**src/rtl/penta_pkg.sv**
```systemverilog
// Shared definitions for the penta (base-5) serial adder: digit geometry,
// controller states and the digit legality check.
package penta_pkg;

    localparam int PENTA_BASE = 5;
    localparam int DIG_W      = 3;
    localparam int DIG_MAX    = 4;

    typedef enum logic [1:0] {
        IDLE = 2'd0,
        ADD  = 2'd1,
        DONE = 2'd2
    } state_t;

    function automatic logic penta_digit_valid(input logic [DIG_W-1:0] digit);
        return digit <= DIG_MAX[DIG_W-1:0];
    endfunction

endpackage

```
**src/rtl/penta_full_adder.sv**
```systemverilog
// Single base-5 digit adder with carry in/out.
// Latency: combinational. Backpressure: none, pure function of inputs.
// Assumes legal digits; 4+4+1 = 9 keeps the carry out at most 1.
module penta_full_adder
    import penta_pkg::*;
(
    input  logic [DIG_W-1:0] a_d,
    input  logic [DIG_W-1:0] b_d,
    input  logic             cin,
    output logic [DIG_W-1:0] s_d,
    output logic             cout
);

    localparam logic [DIG_W:0] BASE_W = PENTA_BASE[DIG_W:0];

    logic [DIG_W:0] raw;
    logic [DIG_W:0] wrapped;

    always_comb begin
        raw     = {1'b0, a_d} + {1'b0, b_d} + {{DIG_W{1'b0}}, cin};
        wrapped = raw - BASE_W;
        if (raw >= BASE_W) begin
            s_d  = wrapped[DIG_W-1:0];
            cout = 1'b1;
        end else begin
            s_d  = raw[DIG_W-1:0];
            cout = 1'b0;
        end
    end

endmodule

```
**src/rtl/penta_serial_adder_ctrl.sv**
```systemverilog
// Adds two NDIG-digit base-5 numbers LSD first through one shared digit adder.
// Latency: valid request done NDIG edges after the start edge, illegal request 1 edge after.
// Backpressure: start is ignored while busy; no queueing, results held until next completion.
module penta_serial_adder_ctrl
    import penta_pkg::*;
#(
    parameter int NDIG = 4
) (
    input  logic                  clk,
    input  logic                  rst,
    input  logic                  start,
    input  logic [DIG_W*NDIG-1:0] a,
    input  logic [DIG_W*NDIG-1:0] b,
    output logic                  busy,
    output logic                  done,
    output logic [DIG_W*NDIG-1:0] sum,
    output logic                  cout,
    output logic                  err
);

    localparam int IW = (NDIG > 1) ? $clog2(NDIG) : 1;

    state_t                  state;
    state_t                  state_nxt;
    logic [DIG_W*NDIG-1:0]   opa;
    logic [DIG_W*NDIG-1:0]   opb;
    logic [DIG_W*NDIG-1:0]   wsum;
    logic [DIG_W*NDIG-1:0]   wsum_nxt;
    logic [IW-1:0]           idx;
    logic                    carry;
    logic                    bad;
    logic                    in_ok;
    logic                    last;
    logic [DIG_W-1:0]        a_d;
    logic [DIG_W-1:0]        b_d;
    logic [DIG_W-1:0]        s_d;
    logic                    fa_cout;

    always_comb begin
        in_ok = 1'b1;
        for (int i = 0; i < NDIG; i++) begin
            if (!penta_digit_valid(a[i*DIG_W +: DIG_W]) ||
                !penta_digit_valid(b[i*DIG_W +: DIG_W]))
                in_ok = 1'b0;
        end
    end

    // Digit select and write-back are explicit decodes over idx.
    always_comb begin
        a_d      = '0;
        b_d      = '0;
        wsum_nxt = wsum;
        for (int i = 0; i < NDIG; i++) begin
            if (idx == IW'(i)) begin
                a_d = opa[i*DIG_W +: DIG_W];
                b_d = opb[i*DIG_W +: DIG_W];
                wsum_nxt[i*DIG_W +: DIG_W] = s_d;
            end
        end
    end

    assign last = (idx == IW'(NDIG-1));

    penta_full_adder u_fa (
        .a_d  (a_d),
        .b_d  (b_d),
        .cin  (carry),
        .s_d  (s_d),
        .cout (fa_cout)
    );

    always_ff @(posedge clk) begin
        if (rst)
            state <= IDLE;
        else
            state <= state_nxt;
    end

    // An illegal request still spends one cycle in ADD so that done lands one
    // edge after the start edge; that cycle only publishes the error result.
    always_comb begin
        state_nxt = state;
        busy      = 1'b1;
        done      = 1'b0;
        case (state)
            IDLE: begin
                busy = 1'b0;
                if (start)
                    state_nxt = ADD;
            end
            ADD: begin
                if (bad || last)
                    state_nxt = DONE;
            end
            DONE: begin
                done      = 1'b1;
                state_nxt = IDLE;
            end
            default: state_nxt = IDLE;
        endcase
    end

    always_ff @(posedge clk) begin
        if (rst) begin
            opa   <= '0;
            opb   <= '0;
            wsum  <= '0;
            idx   <= '0;
            carry <= 1'b0;
            bad   <= 1'b0;
            sum   <= '0;
            cout  <= 1'b0;
            err   <= 1'b0;
        end else begin
            case (state)
                IDLE: begin
                    if (start) begin
                        opa   <= a;
                        opb   <= b;
                        wsum  <= '0;
                        idx   <= '0;
                        carry <= 1'b0;
                        bad   <= !in_ok;
                    end
                end
                ADD: begin
                    if (bad) begin
                        sum  <= '0;
                        cout <= 1'b0;
                        err  <= 1'b1;
                    end else begin
                        wsum  <= wsum_nxt;
                        carry <= fa_cout;
                        idx   <= idx + IW'(1);
                        if (last) begin
                            sum  <= wsum_nxt;
                            cout <= fa_cout;
                            err  <= 1'b0;
                        end
                    end
                end
                default: ;
            endcase
        end
    end

endmodule

```
**config.mk**
```make
export PLATFORM = asap7
export DESIGN_NAME = penta_serial_adder_ctrl
export DESIGN_NICKNAME = d
export VERILOG_FILES = /design/src/rtl/penta_pkg.sv /design/src/rtl/penta_full_adder.sv /design/src/rtl/penta_serial_adder_ctrl.sv
export SDC_FILE = /design/constraint.sdc
export NUM_CORES = 1
export LEC_CHECK = 0
export BUFFER_PORTS_ARGS = -buffer_cell BUFx2_ASAP7_75t_R
export CORE_MARGIN = 2
export CORE_UTILIZATION = 57
export CORNER = BC
export DETAILED_ROUTE_END_ITERATION = 7
export MAX_ROUTING_LAYER = M5
export PLACE_DENSITY = 0.86
export SLEW_MARGIN = 20
export SYNTH_ARGS = -nofsm -noshare
export SYNTH_HDL_FRONTEND = slang
export SYNTH_SLANG_ARGS = --single-unit
```
**constraint.sdc**
```tcl
# times in ps, capacitances in fF
create_clock -name clk -period 427 [get_ports clk]
set_input_delay 42.7 -clock clk [delete_from_list [all_inputs] [get_ports clk]]
set_output_delay 42.7 -clock clk [all_outputs]
set_load 2 [all_outputs]
```
**asap7_excerpts/config.mk**
```make
# Excerpt of asap7/config.mk
# The design's config.mk overrides what is set with ?=.
export DONT_USE_CELLS          = *x1p*_ASAP7* *xp*_ASAP7*
export DONT_USE_CELLS          += SDF* ICG*
export PLACE_DENSITY ?= 0.60
export MIN_ROUTING_LAYER       ?= M2
export MIN_CLK_ROUTING_LAYER   ?= M4
export MAX_ROUTING_LAYER       ?= M7
```
**asap7_excerpts/tech.lef**
```lef
# Excerpt of asap7/lef/asap7_tech_1x_201209.lef
LAYER M2
  TYPE ROUTING ;
  DIRECTION HORIZONTAL ;
  WIDTH 0.018 ;
  PITCH 0.045 0.036 ;
END M2
LAYER M3
  TYPE ROUTING ;
  DIRECTION VERTICAL ;
  PITCH 0.036 ;
  WIDTH 0.018 ;
END M3
LAYER M4
  TYPE ROUTING ;
  DIRECTION HORIZONTAL ;
  PITCH 0.048 ;
  WIDTH 0.024 ;
END M4
LAYER M5
  TYPE ROUTING ;
  DIRECTION VERTICAL ;
  PITCH 0.048 ;
  WIDTH 0.024 ;
END M5
LAYER M6
  TYPE ROUTING ;
  DIRECTION HORIZONTAL ;
  PITCH 0.064 ;
  WIDTH 0.032 ;
END M6
LAYER M7
  TYPE ROUTING ;
  DIRECTION VERTICAL ;
  PITCH 0.064 ;
  WIDTH 0.032 ;
  TYPE ROUTING ;
  DIRECTION VERTICAL ;
END M7
# Excerpt of asap7/lef/asap7sc7p5t_28_R_1x_220121a.lef
SITE asap7sc7p5t
  CLASS CORE ;
  SIZE 0.054 BY 0.270 ;
END asap7sc7p5t
```
**asap7_excerpts/setRC.tcl**
```tcl
# Excerpt of asap7/setRC.tcl
# Resistance in kohm and capacitance in fF, per um of wire. Final timing uses extracted values instead.
set_layer_rc -layer M2 -resistance 4.62311E-02 -capacitance 1.84542E-01
set_layer_rc -layer M3 -resistance 3.63251E-02 -capacitance 1.53955E-01
set_layer_rc -layer M4 -resistance 2.03083E-02 -capacitance 1.89434E-01
set_layer_rc -layer M5 -resistance 1.93005E-02 -capacitance 1.71593E-01
set_layer_rc -layer M6 -resistance 1.18619E-02 -capacitance 1.76146E-01
set_layer_rc -layer M7 -resistance 1.25311E-02 -capacitance 1.47030E-01
set_wire_rc -signal -resistance 3.23151E-02 -capacitance 1.73323E-01
set_wire_rc -clock -resistance 5.13971E-02 -capacitance 1.44549E-01
```
**asap7_excerpts/cells.lib**
```liberty
/* Excerpt of the cell library that the flow read, with its values unchanged. Cells: for some kinds
   of gate, the type with the most total area after synthesis (run 1). It also covers part of the
   worst setup path after synthesis (run 1). Delay tables are given for some arcs of that path.
   Where several tables fit an arc's edges, the slowest sets its delay; tables that set no delay on
   this path are left out. Units and nominal conditions, the same in each file, are given once.
   Everything else is left out. */
/* asap7/lib/NLDM/asap7sc7p5t_OA_RVT_FF_nldm_211120.lib.gz */
library (asap7sc7p5t_OA_RVT_FF_nldm_211120) {
  delay_model : table_lookup;
  capacitive_load_unit (1,ff);
  leakage_power_unit : "1pW";
  time_unit : "1ps";
  voltage_unit : "1V";
  input_threshold_pct_fall : 50;
  input_threshold_pct_rise : 50;
  nom_temperature : 0;
  nom_voltage : 0.77;
  output_threshold_pct_fall : 50;
  output_threshold_pct_rise : 50;
  slew_lower_threshold_pct_fall : 10;
  slew_lower_threshold_pct_rise : 10;
  slew_upper_threshold_pct_fall : 90;
  slew_upper_threshold_pct_rise : 90;
  operating_conditions (PVT_0P77V_0C) {
    process : 1;
    temperature : 0;
    voltage : 0.77;
  }
  lu_table_template (delay_template_7x7_x1) {
    variable_1 : input_net_transition;
    variable_2 : total_output_net_capacitance;
  }
  cell (OA211x2_ASAP7_75t_R) {
    area : 0.11664;
    leakage_power () {
      value : 109.87;
    }
    pin (Y) {
      direction : output;
      function : "(A1 * B * C) + (A2 * B * C)";
    }
    pin (A1) {
      direction : input;
      capacitance : 0.541166;
    }
    pin (A2) {
      direction : input;
      capacitance : 0.570419;
    }
    pin (B) {
      direction : input;
      capacitance : 0.437017;
    }
    pin (C) {
      direction : input;
      capacitance : 0.447261;
    }
  }
  cell (OA21x2_ASAP7_75t_R) {
    area : 0.10206;
    pin (Y) {
      direction : output;
      function : "(A1 * B) + (A2 * B)";
      timing () {
        related_pin : "B";
        timing_sense : positive_unate;
        timing_type : combinational;
        when : "(A1 * !A2)";
        cell_rise (delay_template_7x7_x1) {
          index_1 ("5, 10, 20, 40, 80, 160, 320");
          index_2 ("1.44, 2.88, 5.76, 11.52, 23.04, 46.08, 92.16");
          values ( \
            "16.2206, 18.7715, 23.1502, 31.1067, 46.4611, 76.8978, 137.659", \
            "17.1387, 19.688, 24.067, 32.0298, 47.3849, 77.8255, 138.587", \
            "18.9316, 21.4773, 25.8598, 33.8223, 49.1643, 79.6105, 140.368", \
            "21.713, 24.3251, 28.7729, 36.8195, 52.1936, 82.6403, 143.418", \
            "25.7161, 28.3808, 32.8934, 40.9589, 56.4464, 86.9932, 147.727", \
            "31.0501, 33.8855, 38.5195, 46.6284, 62.1785, 92.6434, 153.608", \
            "37.5161, 40.666, 45.6937, 54.1401, 69.7116, 100.244, 161.192" \
          );
        }
      }
    }
    pin (A1) {
      direction : input;
      capacitance : 0.618357;
    }
    pin (A2) {
      direction : input;
      capacitance : 0.64849;
    }
    pin (B) {
      direction : input;
      capacitance : 0.636321;
    }
  }
}
/* asap7/lib/NLDM/asap7sc7p5t_SIMPLE_RVT_FF_nldm_211120.lib.gz */
library (asap7sc7p5t_SIMPLE_RVT_FF_nldm_250407) {
  lu_table_template (delay_template_7x7) {
    variable_1 : input_net_transition;
    variable_2 : total_output_net_capacitance;
  }
  cell (NAND2x1_ASAP7_75t_R) {
    area : 0.08748;
    cell_leakage_power : 73.0228;
    leakage_power () {
      value : 73.0228;
    }
    pin (Y) {
      direction : output;
      function : "(!A) + (!B)";
      timing () {
        related_pin : "B";
        timing_sense : negative_unate;
        timing_type : combinational;
        cell_fall (delay_template_7x7) {
          index_1 ("5, 10, 20, 40, 80, 160, 320");
          index_2 ("0.72, 1.44, 2.88, 5.76, 11.52, 23.04, 46.08");
          values ( \
            "5.07962, 6.60964, 9.56679, 15.401, 26.994, 50.1675, 96.4414", \
            "6.2146, 8.04685, 11.0664, 16.9149, 28.5445, 51.6913, 98.0291", \
            "7.52647, 9.95867, 13.8238, 19.9753, 31.6101, 54.7895, 101.113", \
            "9.01385, 12.2779, 17.3905, 25.3686, 37.7962, 60.9974, 107.375", \
            "10.4924, 14.7092, 21.5665, 32.2384, 48.427, 73.4517, 119.847", \
            "11.2839, 16.9624, 26.0131, 40.2937, 61.8858, 94.5008, 144.766", \
            "10.0819, 17.6799, 29.8127, 48.5209, 77.6413, 121.129, 186.739" \
          );
        }
      }
    }
    pin (A) {
      direction : input;
      capacitance : 1.07898;
    }
    pin (B) {
      direction : input;
      capacitance : 1.08055;
    }
  }
}
/* asap7/lib/NLDM/asap7sc7p5t_SEQ_RVT_FF_nldm_220123.lib */
library (asap7sc7p5t_SEQ_RVT_FF_nldm_220123) {
  cell (DFFHQNx1_ASAP7_75t_R) {
    area : 0.2916;
    leakage_power () {
      value : 150.698;
    }
    pin (QN) {
      direction : output;
      function : "IQN";
    }
    pin (CLK) {
      direction : input;
      capacitance : 0.52201;
    }
    pin (D) {
      direction : input;
      capacitance : 0.62135;
    }
    ff (IQN,IQNN) {
      clocked_on : "CLK";
      next_state : "!D";
    }
  }
}
```
==> Word-level counts from Yosys, hierarchy flattened <==
Index checks and enable logic that the tools add are counted.
{ "word_totals": {"reg_bits": 56, "rom_bits": 0, "latch_bits": 0, "wordCells": 91, "mem_bits_rw": 0, "inputBits": 27, "out_inout_bits": 16, "mem_count": 0} }
{ "classes": {"reduce_logical": 22, "shift": 0, "n_div": 0, "bitwise": 0, "magnitude_cmp": 9, "eq_ne": 8, "n_addsub": 4, "multipliers": 0, "n_mux": 38} }
{ "op_table": {"columns": ["cell", "n"], "rows": [
  ["12-bit two-way mux", 4],
  ["3-bit two-way mux", 13],
  ["3-bit less-or-equal comparator (second input constant)", 8],
  ["12-bit one-hot mux with 2 select lines", 1],
  ["1-bit two-way mux", 13],
  ["1-bit logical NOT", 9],
  ["2-bit two-way mux", 4],
  ["2-bit one-hot mux with 2 select lines", 2],
  ["2-bit == test (second input constant)", 3],
  ["2-bit != test (second input constant)", 3],
  ["2-bit AND reduction", 3],
  ["1-bit logical OR", 5],
  ["3-bit by 3-bit adder with 4-bit output", 1],
  ["4-bit by 1-bit adder with 4-bit output", 1],
  ["2-bit by 1-bit == test with 1-bit output (second input constant)", 2],
  ["4-bit by 3-bit >= comparator with 1-bit output (second input constant)", 1],
  ["2-bit logical NOT", 2],
  ["2-bit nonzero test", 2],
  ["3-bit AND reduction", 1],
  ["3-bit subtractor (second input constant)", 1],
  ["2-bit by 1-bit adder with 2-bit output (second input constant)", 1],
  ["1-bit one-hot mux with 2 select lines", 1]
]} }

==> Depth between registers and ports, before layout <==
Gate-level depths: netlist (run 1).
{ "logic_depth": {"ltp_word": 12, "ltp_mapped": 16, "ltp_nobuf": 14} }

==> Modules after synthesis <==
From an unflattened synthesis (run 1), not the netlist that was laid out.
{ "hier_totals": {"cells_unflattened": 327, "area_unflattened_um2": 40.926} }
{ "by_module_without_submodules": {"columns": ["mod", "n_inst", "cells_each", "area_per_inst_um2", "seq_area_each_um2"], "rows": [
  ["penta_serial_adder_ctrl", 1, 302, 38.768, 15.455],
  ["penta_full_adder", 1, 25, 2.158, 0.000]
]} }

==> Least setup slack after synthesis (run 1) <==
No wires, ideal clock.
{ "synth_path": {"kind": "reg-to-reg", "startpoint": "register idx[1]", "endpoint": "register wsum[8]", "path_stages_with_launch": 17, "path_buffers": 2, "required_time_ps": 412.6, "setup_ps": 14.4, "arrival_ps": 353.4, "slack_ps": 59.3, "cell_sequence": "DFFHQNx1 -> BUFx2 -> BUFx2 -> NAND2x1 -> OA211x2 -> INVx1 -> OA21x2 -> FAx1 -> INVx1 -> FAx1 -> INVx1 -> FAx1 -> INVx1 -> OA211x2 -> AOI21x1 -> OR3x1 -> AOI21x1"} }
{ "synth_via": {"elab_chain_len": 12} }
{ "synth_lines": {"columns": ["item", "line_no", "text"], "rows": [
  ["from (decl)", "penta_serial_adder_ctrl.sv:29", "logic [IW-1:0] idx;"],
  ["from (signal assigned)", "penta_serial_adder_ctrl.sv:134", "idx <= idx + IW'(1);"],
  ["2-bit logical NOT", "penta_serial_adder_ctrl.sv:54", "if (idx == IW'(i)) begin"],
  ["3-bit two-way mux (4 in a row)", "penta_serial_adder_ctrl.sv:54", null],
  ["3-bit by 3-bit adder with 4-bit output", "penta_full_adder.sv:20", "raw = {1'b0, a_d} + {1'b0, b_d} + {{DIG_W{1'b0}}, cin};"],
  ["4-bit by 1-bit adder with 4-bit output", "penta_full_adder.sv:20", null],
  ["4-bit by 3-bit >= comparator with 1-bit output / 3-bit subtractor (equally long branches)", "penta_full_adder.sv:22, penta_full_adder.sv:21", null],
  ["3-bit two-way mux", "penta_full_adder.sv:22", "if (raw >= BASE_W) begin"],
  ["3-bit two-way mux *", "penta_serial_adder_ctrl.sv:54", null],
  ["12-bit two-way mux *", "penta_serial_adder_ctrl.sv:127", "if (bad) begin"],
  ["12-bit one-hot mux with 2 select lines *", "penta_serial_adder_ctrl.sv:115", "case (state)"],
  ["to (signal assigned)", "penta_serial_adder_ctrl.sv:132", "wsum <= wsum_nxt;"],
  ["to (decl)", "penta_serial_adder_ctrl.sv:27", "logic [DIG_W*NDIG-1:0] wsum;"]
]} }
Mark *: on every way between the ends. The rest lies on a longest branch, timed or not. The select of a mux whose other input is x is not followed.
A chain may end at the register's enable or synchronous reset.

==> Final worst setup path (run 1) <==
Same ends and word-level chain as after synthesis.

==> Cells and area after synthesis (run 1), for the excerpt's cell types <==
{ "synth_cells_by_type": {"columns": ["lib_cell", "n", "total_area_um2"], "rows": [
  ["DFFHQNx1", 53, 15.455],
  ["OA211x2", 35, 4.082],
  ["NAND2x1", 30, 2.624],
  ["OA21x2", 25, 2.552],
  ["other types (20)", 158, 13.968],
  ["total", 301, 38.681]
]} }

==> Cell delays on the worst setup path before layout (run 1) <==
No wires, ideal clock.
{ "synth_launch": {"kind": "reg-to-reg", "launch_clock_arrival_ps": 0.0} }
{ "synth_arcs": {"columns": ["lib_cell", "pins", "edges", "input_slew_ps", "load_fF", "arc_delay_ps"], "rows": [
  ["DFFHQNx1", "CLK to QN", "rise to rise", 0.0, 0.58, 31.5],
  ["BUFx2", "A to Y", "rise to rise", 11.7, 5.23, 20.5],
  ["BUFx2", "A to Y", "rise to rise", 18.5, 8.80, 27.2],
  ["NAND2x1", "B to Y", "rise to fall", 29.0, 0.43, 7.1],
  ["OA211x2", "B to Y", "fall to fall", 9.3, 0.68, 25.4],
  ["INVx1", "A to Y", "fall to rise", 9.3, 0.64, 6.2],
  ["OA21x2", "B to Y", "rise to rise", 7.0, 2.24, 18.0],
  ["FAx1", "B to CON", "rise to fall", 11.2, 0.68, 13.8],
  ["INVx1", "A to Y", "fall to rise", 20.3, 1.65, 12.3],
  ["FAx1", "CI to CON", "rise to fall", 15.1, 0.68, 13.8],
  ["INVx1", "A to Y", "fall to rise", 18.6, 1.65, 11.8],
  ["FAx1", "CI to SN", "rise to fall", 14.7, 4.74, 79.4],
  ["INVx1", "A to Y", "fall to rise", 69.8, 1.05, 16.8],
  ["OA211x2", "B to Y", "rise to rise", 20.6, 1.24, 22.8],
  ["AOI21x1", "B to Y", "rise to fall", 11.6, 3.08, 11.6],
  ["OR3x1", "A to Y", "fall to fall", 34.3, 1.09, 26.6],
  ["AOI21x1", "A2 to Y", "fall to rise", 11.0, 0.62, 8.7]
]} }
{ "synth_path_end": {"arrival_ps": 353.4, "required_time_ps": 412.6, "slack_ps": 59.3} }

==> results of run 1 <==
## area by class of cell
class                   instances  area share
inverters                      38      0.0402
repair buffers                 45      0.0783
multi-input cells             190       0.463
clock buffers                   7      0.0130
well taps                      58      0.0398
flip-flops and latches         53       0.364
clock inverters                 1     0.00172
## synthesized netlist by cell type, types with 8 or more instances
master    count
AND2x2       25
AO21x1        8
BUFx2        13
DFFHQNx1     53
INVx1        35
NAND2x1      30
NOR2x1       10
OA211x2      35
OA21x2       25
OAI22x1      14
OR2x2         9
OR3x1        12
## power by group
group	total, mW	leakage (nW)	internal [mW]	switching (mW)
Sequential	0.211	8.63	0.201	0.00977
Combinational	0.112	17.3	0.0531	0.0587
Clock	0.0846	0.397	0.0260	0.0585
Total	0.407	26.3	0.280	0.127
## per-stage QoR
stage               hold slack [ps]  setup slack (ps)  area [µm²]
floorplan                      46.5              59.3        38.7
global placement               47.6              46.2        41.8
detailed placement             47.8              32.5        41.8
CTS                            17.2              27.0        42.5
global route                   15.9              11.3        42.5
finish                         17.4              24.7        42.5
## final timing paths
check | from | end | slack [ps]
min reg2reg | wsum[2]$_SDFFE_PP0P_ | sum[2]$_SDFFE_PP0P_ | 49
max reg2reg | idx[1]$_SDFFE_PP0P_ | wsum[8]$_SDFFE_PP0P_ | 25
min | b[1] | opb[1]$_SDFFE_PP0P_ | 17
max | idx[1]$_SDFFE_PP0P_ | wsum[8]$_SDFFE_PP0P_ | 25
## layer usage
layer,wire length [µm],GRT usage,vias to the layer above
M6,0,-,0
M4,57,0.0260,27
M5,35,0.0218,0
M7,0,-,-
M2,255,0.116,1350
M3,326,0.107,100
M1,-,-,1067
## registers in the layout (all words and copies together) (netlist names)
register,cells
wsum,9
opb,12
idx,2
cout,1
state,2
err,1
bad,1
carry,1
sum,12
opa,12
## cell usage in the layout, fill, tap and decap left out, types with 5 or more instances in the layout
cell / count
OAI22x1: 14
INVx1: 35
NAND2x1: 30
AND3x1: 5
OR3x1: 12
AOI21x1: 6
BUFx2: 48
NOR2x1: 10
DFFHQNx1: 53
AO21x1: 8
AND2x2: 25
OR2x2: 9
OA21x2: 25
OA211x2: 35
## cells by family after synthesis
kind of cell,Yosys count
DFF,53
and+or+nand+nor,96
adders and majority gates,3
buffers and inverters,58
AOI/OAI and AO/OA,91
## worst max-delay path, delay by kind of cell (launching register included)
kind                     cells  cell delay [ps]
buffers and inverters        4               73
AND/OR/NAND/NOR              1               28
flip-flops                   1               82
AO/OA/AOI/OAI                5               86
adder cells (fa/ha/maj)      3              118
==> qor.csv, run 1 <==
metric;value;unit
routedWlPerCell;1.72;µm
clk_latency;43;ps
syn-num-nets;331;
path_class;flip-flop to flip-flop;
synth_top_area_frac;0.400;
stdcell_count;392;
period_needed;402;ps
path_clk_slew;36;ps
synthXorXnorAreaFrac;0;
hold_path_class;primary input to flip-flop;
nets;363;
hold_buffers;0;
grt_first_pass_wirelength;1.12;mm
grt_max_degree;45;
die_h;12.2;µm
dp.cells;384;
via_count;2544;
hold_depth;2;
maxCapViolations;0;
ys_warn_count;1;
dieArea;150;µm²
cts-root-buf;BUFx2;
worstPathRequired;457;ps
worst_pin_slew;186;ps
synth_area_per_cell;0.129;µm²
drtIter0Drc;95;
cp.arrival;433;ps
gp_congestion;0.621;
power.total;0.407;mW
n_fill_cell;350;
initial_core_util;0.606;
drive_gt1_frac;0.458;
row_count;29;
cts.sinks;53;
ir_drop;2280;µV
status;finished, final reports clean;
syn_area;38.7;µm²
postCtsSetupBuffers;0;
via_per_inst;6.49;
syn_inst;301;
coreArea;63.8;µm²
critPathMaxStageDelay;85;ps
crit_slowest_cell;FAx1;
io_buffers;42;
diodes;0;
max_freq;2.49;GHz
crit_path_end_kind;flip-flop;
regArea;15.5;µm²
fp.dieW;12.2;µm
clock_skew;5.75;ps
first_pass_iters;4;
fin_setup_tns;0;ps
ys_seq_area_frac;0.400;
synth-simple-area-share;0.220;
synth_flop_cell;DFFHQNx1;
ys_seq_elements;53;
cts_buffers;5;
cp-start-kind;flip-flop;
period_share;0.942;
ctsLongestPathBuffers;2;
wirelength;675;µm
synth_area_leaders;DFFHQNx1 (40%), OA211x2 (11%), NAND2x1 (6.8%);
drc_errors;0;
pin_count;43;
multi_input_area;19.7;µm²
path_cells;INVx2 -> AO21x1 -> OA21x2 -> FAx1 -> INVx1 -> FAx1 -> INVx1 -> FAx1 -> INVx1 -> OA211x2 -> AOI21x1 -> OR3x1 -> AOI21x1;
hold_viol;0;
synth-compound-area-share;0.273;
cts-resized-gates;0;
max_slew_margin;0.419;
post-synth-top-area-cell;DFFHQNx1;
p_per_area;9580;nW/µm²
crit_fanout;17;
synthArstFlopShare;0;
ant_nets;0;
finish.utilization;0.665;
reg2reg_depth;13;
synth.distinct_cells;24;
yosys.area_share.adder;0.0158;
setup_violations;0;
grt_usage;0.0723;
rsz0062_at_grt;no;
gr-total-overflow;0;
dp_hpwl;520;µm
slew_violations;0;
p_leak;26.3;nW
grt_pass1_vias;2485;
synth_comb_area_leader;compound AO/OA/AOI/OAI gates;
htree_levels;2;
syn_to_final_growth;9.80;%
cts_tree;done;
Power figures use the tool's default switching activity.
==> run 2: changes to the inputs <==
ABC_AREA = 1   (was unset)
CORE_UTILIZATION = 35   (was 57)
PLACE_DENSITY = 0.6   (was 0.86)
==> qor.csv, run 2 <==
metric;value;unit;change
layout_common_cells;INVx1 (53), DFFHQNx1 (53), OA21x2 (43), BUFx2 (43), AOI21x1 (30);;
syn_inst;332;;+10%
cts-resized-gates;0;;unchanged
period_needed;379;ps;-22.8 ps
multi_input_area;21.6;µm²;+10%
cp.arrival;412;ps;-21 ps
endpoint;wsum[2]$_SDFFE_PP0P_;;
die_h;14.9;µm;+22%
cts_buffers;5;;unchanged
path_clk_slew;23;ps;-13 ps
grt_pass1_vias;2679;;+7.8%
via_count;2809;;+10%
postCtsSetupBuffers;0;;unchanged
htree_levels;2;;unchanged
post-synth-top-area-cell;DFFHQNx1;;
ant_nets;0;;unchanged
io_buffers;42;;unchanged
gp_congestion;0.600;;-3.4%
synth_common_cells;DFFHQNx1 (53), INVx1 (53), OA21x2 (43);;
wirelength;819;µm;+21%
max_freq;2.64;GHz;+6.0%
ys_seq_area_frac;0.373;;-0.0270
max_slew_margin;0.505;;+0.0861
routedWlPerCell;1.82;µm;+5.7%
path_class;flip-flop to flip-flop;;
r2r_slack;48;ps;+23 ps
hold_buffers;0;;unchanged
r2r-end;wsum[2]$_SDFFE_PP0P_;;
drc_errors;0;;unchanged
power.total;0.467;mW;+15%
synth_flop_cell;DFFHQNx1;;
ys_warn_count;1;;unchanged
hold_viol;0;;unchanged
synth_area_per_cell;0.125;µm²;-2.8%
rsz0062_at_grt;no;;
maxCapViolations;0;;unchanged
dp_hpwl;617;µm;+19%
hold_depth;2;;unchanged
status;finished, final reports clean;;
rr_startpoint;idx[0]$_SDFFE_PP0P_;;
via_per_inst;6.24;;-3.8%
grt_max_degree;29;;-36%
cts_tree;done;;
drtIter0Drc;72;;-24%
syn_to_final_growth;12.3;%;
crit_path_start;idx[0]$_SDFFE_PP0P_;;
worstPathRequired;459;ps;+2 ps
synthArstFlopShare;0;;unchanged
row_count;39;;+34%
period_share;0.889;;-0.0535
synth_area_leaders;DFFHQNx1 (37%), OA21x2 (11%), AOI21x1 (8.4%);;
syn-num-nets;362;;+9.4%
final_cell_area;46.6;µm²;+9.7%
coreArea;114;µm²;+78%
slew_violations;0;;unchanged
regArea;15.5;µm²;unchanged
clk_latency;45;ps;+2 ps
p_leak;27.5;nW;+4.3%
fin_setup_tns;0;ps;unchanged
cts.sinks;53;;unchanged
cts-root-buf;BUFx4;;
cp-start-kind;flip-flop;;
reg_top3;opa x12, opb x12, sum x12;;
nets;401;;+10%
diodes;0;;unchanged
initial_core_util;0.365;;-0.241
first_pass_iters;3;;-1
post_dp_cell_area;45.8;µm²;+9.5%
pin_count;43;;unchanged
gr-total-overflow;0;;unchanged
worst_pin_slew;158;ps;-27.5 ps
crit_fanout;12;;-5
drive_gt1_frac;0.347;;-0.111
dieArea;222;µm²;+48%
clock_skew;3.24;ps;-2.51 ps
crit_path_end_kind;flip-flop;;
n_fill_cell;581;;+66%
ys_seq_elements;53;;unchanged
fp.dieW;14.9;µm;+22%
syn_area;41.5;µm²;+7.2%
p_per_area;10000;nW/µm²;+4.6%
ir_drop;2780;µV;+22%
grt_usage;0.0588;;-0.0135
hold_path_class;primary input to flip-flop;;
grt_first_pass_wirelength;1.33;mm;+19%
ctsLongestPathBuffers;2;;unchanged
finish.utilization;0.410;;-0.256
synth.distinct_cells;30;;+25%
synth_top_area_frac;0.373;;-0.0270
setup_violations;0;;unchanged
reg2reg_depth;16;;+3
run 2: cells by family after synthesis:
| logic type | synth area share |
|---|---|
| buf+inv | 0.106 |
| simple gates | 0.176 |
| fa+ha+maj | 0.0148 |
| flops | 0.373 |
| xor+xnor | 0.00387 |
| compound gates | 0.327 |
run 2: how the worst min path moves through the flow:
stage	startpoint	end	slack (ps)
global route	b[5]	opb[5]$_SDFFE_PP0P_	11
global placement	opa[11]$_SDFFE_PP0P_	opa[11]$_SDFFE_PP0P_	36
finish	b[8]	opb[8]$_SDFFE_PP0P_	12
detailed placement	opa[11]$_SDFFE_PP0P_	opa[11]$_SDFFE_PP0P_	37
floorplan	opa[11]$_SDFFE_PP0P_	opa[11]$_SDFFE_PP0P_	35
CTS	b[8]	opb[8]$_SDFFE_PP0P_	11
run 2: layout make-up:
type,instances,share of cell area
Multi-Input combinational cell,202,0.464
Sequential cell,53,0.332
Timing Repair Buffer,50,0.0808
Inverter,59,0.0579
Tap cell,78,0.0488
Clock buffer,6,0.0125
Clock inverter,2,0.00376
run 2: per-layer routing:
metal	vias to the layer above	global-route usage	routed length (µm)
M1	1160	-	-
M2	1521	0.100	344
M3	101	0.0857	383
M4	27	0.0213	63
M5	0	0.0136	28
M6	0	-	0
M7	-	-	0
run 2: where the power goes:
group | switching (mW) | internal [mW] | total [mW]
logic | 0.0972 | 0.0629 | 0.160
clock network | 0.0630 | 0.0347 | 0.0977
registers | 0.00676 | 0.203 | 0.209
run 2: critical path, cell delays in order (launching register included):
cell,delay [ps]
DFFHQNx1,44
BUFx3,26
NAND2x1,29
NOR2x1,12
AO221x1,25
AOI21x1,14
FAx1,16
INVx1,13
FAx1,14
INVx1,13
FAx1,62
INVx1,25
AOI21x1,15
AOI21x1,19
AND2x2,18
OAI21x1,8
AOI21x1,11
run 2: through the flow:
step | setup WS (ps) | cells | hold WS (ps)
after floorplan | 60.9 | 332 | 35.1
after global placement | 65.1 | 442 | 36.2
after detailed placement | 58.3 | 442 | 36.6
after CTS | 52.9 | 450 | 11.5
after global routing | 33.0 | 450 | 10.7
final | 47.6 | 450 | 11.6
==> run 3: changes to the inputs <==
clock period = 450 ps   (was 427 ps; I/O delays follow)
==> qor.csv, run 3 (synthesis gave the netlist of run 2 again) <==
metric;value;unit;change
status;finished, final reports clean;;
max_slew_margin;0.533;;+0.0276
cts_tree;done;;
initial_core_util;0.365;;unchanged
cts.sinks;53;;unchanged
gr-total-overflow;0;;unchanged
drtIter0Drc;94;;+31%
post_dp_cell_area;45.7;µm²;-0.38%
via_count;2761;;-1.7%
maxCapViolations;0;;unchanged
grt_pass1_vias;2739;;+2.2%
clk_latency;46;ps;about the same
grt_first_pass_wirelength;1.34;mm;+1.1%
grt_util_m3;0.0906;;+0.00490
setup_violations;0;;unchanged
io_buffers;42;;unchanged
cp-start-kind;flip-flop;;
pin_count;43;;unchanged
row_count;39;;unchanged
stdcell_count;448;;-0.44%
drc_errors;0;;unchanged
hold_buffers;0;;unchanged
dp_hpwl;623;µm;+0.97%
via_per_inst;6.16;;-1.3%
ir_drop;3040;µV;+9.4%
m2_usage;0.0971;;-0.00311
gr-usage-m4;0.0211;;-0.000175
max_freq;2.60;GHz;-1.3%
die_h;14.9;µm;unchanged
layout_common_cells;INVx1 (53), DFFHQNx1 (53), OA21x2 (43);;
htree_levels;2;;unchanged
first_pass_iters;4;;+1
path_class;flip-flop to flip-flop;;
syn_to_final_growth;12.8;%;
period_share;0.854;;-0.0345
diodes;0;;unchanged
ant_nets;0;;unchanged
rsz0062_at_grt;no;;
crit_fanout;10;;-2
drive_gt1_frac;0.343;;-0.00353
gp_congestion;0.603;;+0.53%
postCtsSetupBuffers;0;;unchanged
fp.dieW;14.9;µm;unchanged
coreArea;114;µm²;unchanged
hold_path_class;primary input to flip-flop;;
worstPathRequired;482;ps;+23 ps
p_per_area;10100;nW/µm²;+0.81%
cts-resized-gates;0;;unchanged
n_fill_cell;606;;+4.3%
wirelength;822;µm;+0.37%
clock_skew;3.72;ps;+0.473 ps
p_leak;27.7;nW;+0.85%
cts-root-buf;BUFx4;;
dp.cells;440;;-0.45%
grt_max_degree;29;;unchanged
reg_top3;opa x12, opb x12, sum x12;;
final_cell_area;46.8;µm²;+0.44%
cp.arrival;417;ps;+5 ps
slew_violations;0;;unchanged
crit_path_end_kind;flip-flop;;
grt_usage;0.0594;;+0.000513
grt_busiest_layer;M2;;
hold_viol;0;;unchanged
cts_buffers;5;;unchanged
ctsLongestPathBuffers;2;;unchanged
dieArea;222;µm²;unchanged
nets;399;;-0.50%
path_clk_slew;25;ps;about the same
worst_pin_slew;149;ps;-8.85 ps
routedWlPerCell;1.83;µm;+0.81%
period_needed;384;ps;+4.89 ps
fin_setup_tns;0;ps;unchanged
## run 3: cell types whose count changed in the layout (fill, tap and decap cells not counted), sizes merged
cell  delta
BUF      -1
INV      -1
## run 3: metal layers
metal / wire length (µm) / up-vias
M1: - / 1156
M2: 344 / 1484
M3: 391 / 95
M4: 60 / 26
M5: 25 / 0
M6: 0 / 0
M7: 0 / -
## run 3: path summary, 6_finish.rpt
path         slack, ps                  from                   end  depth (start not counted)
max reg2reg         66   idx[1]$_SDFFE_PP0P_  wsum[6]$_SDFFE_PP0P_                         14
min reg2reg         37  opa[11]$_SDFFE_PP0P_  opa[11]$_SDFFE_PP0P_                          1
min                 14                  b[4]   opb[4]$_SDFFE_PP0P_                          2
max                 66   idx[1]$_SDFFE_PP0P_  wsum[6]$_SDFFE_PP0P_                         14
## run 3: power breakdown
part	internal (mW)	switching [mW]	leakage, nW
clock	0.0629	0.0603	0.973
sequential	0.192	0.00657	8.62
combinational	0.0591	0.0918	18.1
total	0.314	0.159	27.7
## run 3: area by class of cell
type                            count  area [µm²]  area share
Clock buffer                        7        1.06      0.0227
Clock inverter                      1      0.0729     0.00156
Inverter                           59        2.70      0.0577
Multi-Input combinational cell    202        21.6       0.462
Sequential cell                    53        15.5       0.330
Tap cell                           78        2.27      0.0486
Timing Repair Buffer               48        3.59      0.0767
## run 3: worst max-delay path: stages, from the launching register on
cell and delay [ps]:
DFFHQNx1 54, BUFx3 27, NAND2x1 25, NOR2x1 11
AO221x1 25, AOI21x1 14, FAx1 18, INVx1 13
FAx1 15, INVx1 13, FAx1 63, AOI211x1 49
OAI21x1 23, NAND3x1 10, AOI21x1 11
## run 3: per-stage QoR
step	power, mW	setup slack (ps)	hold WS [ps]	utilization
2_1_floorplan	0.337	83.9	35.1	-
3_3_place_gp	0.356	78.6	36.0	0.401
3_5_place_dp	0.357	68.8	36.6	0.401
4_1_cts	0.475	64.4	14.1	0.411
5_1_grt	0.488	43.4	13.1	0.411
6_report	0.473	65.7	13.8	0.411
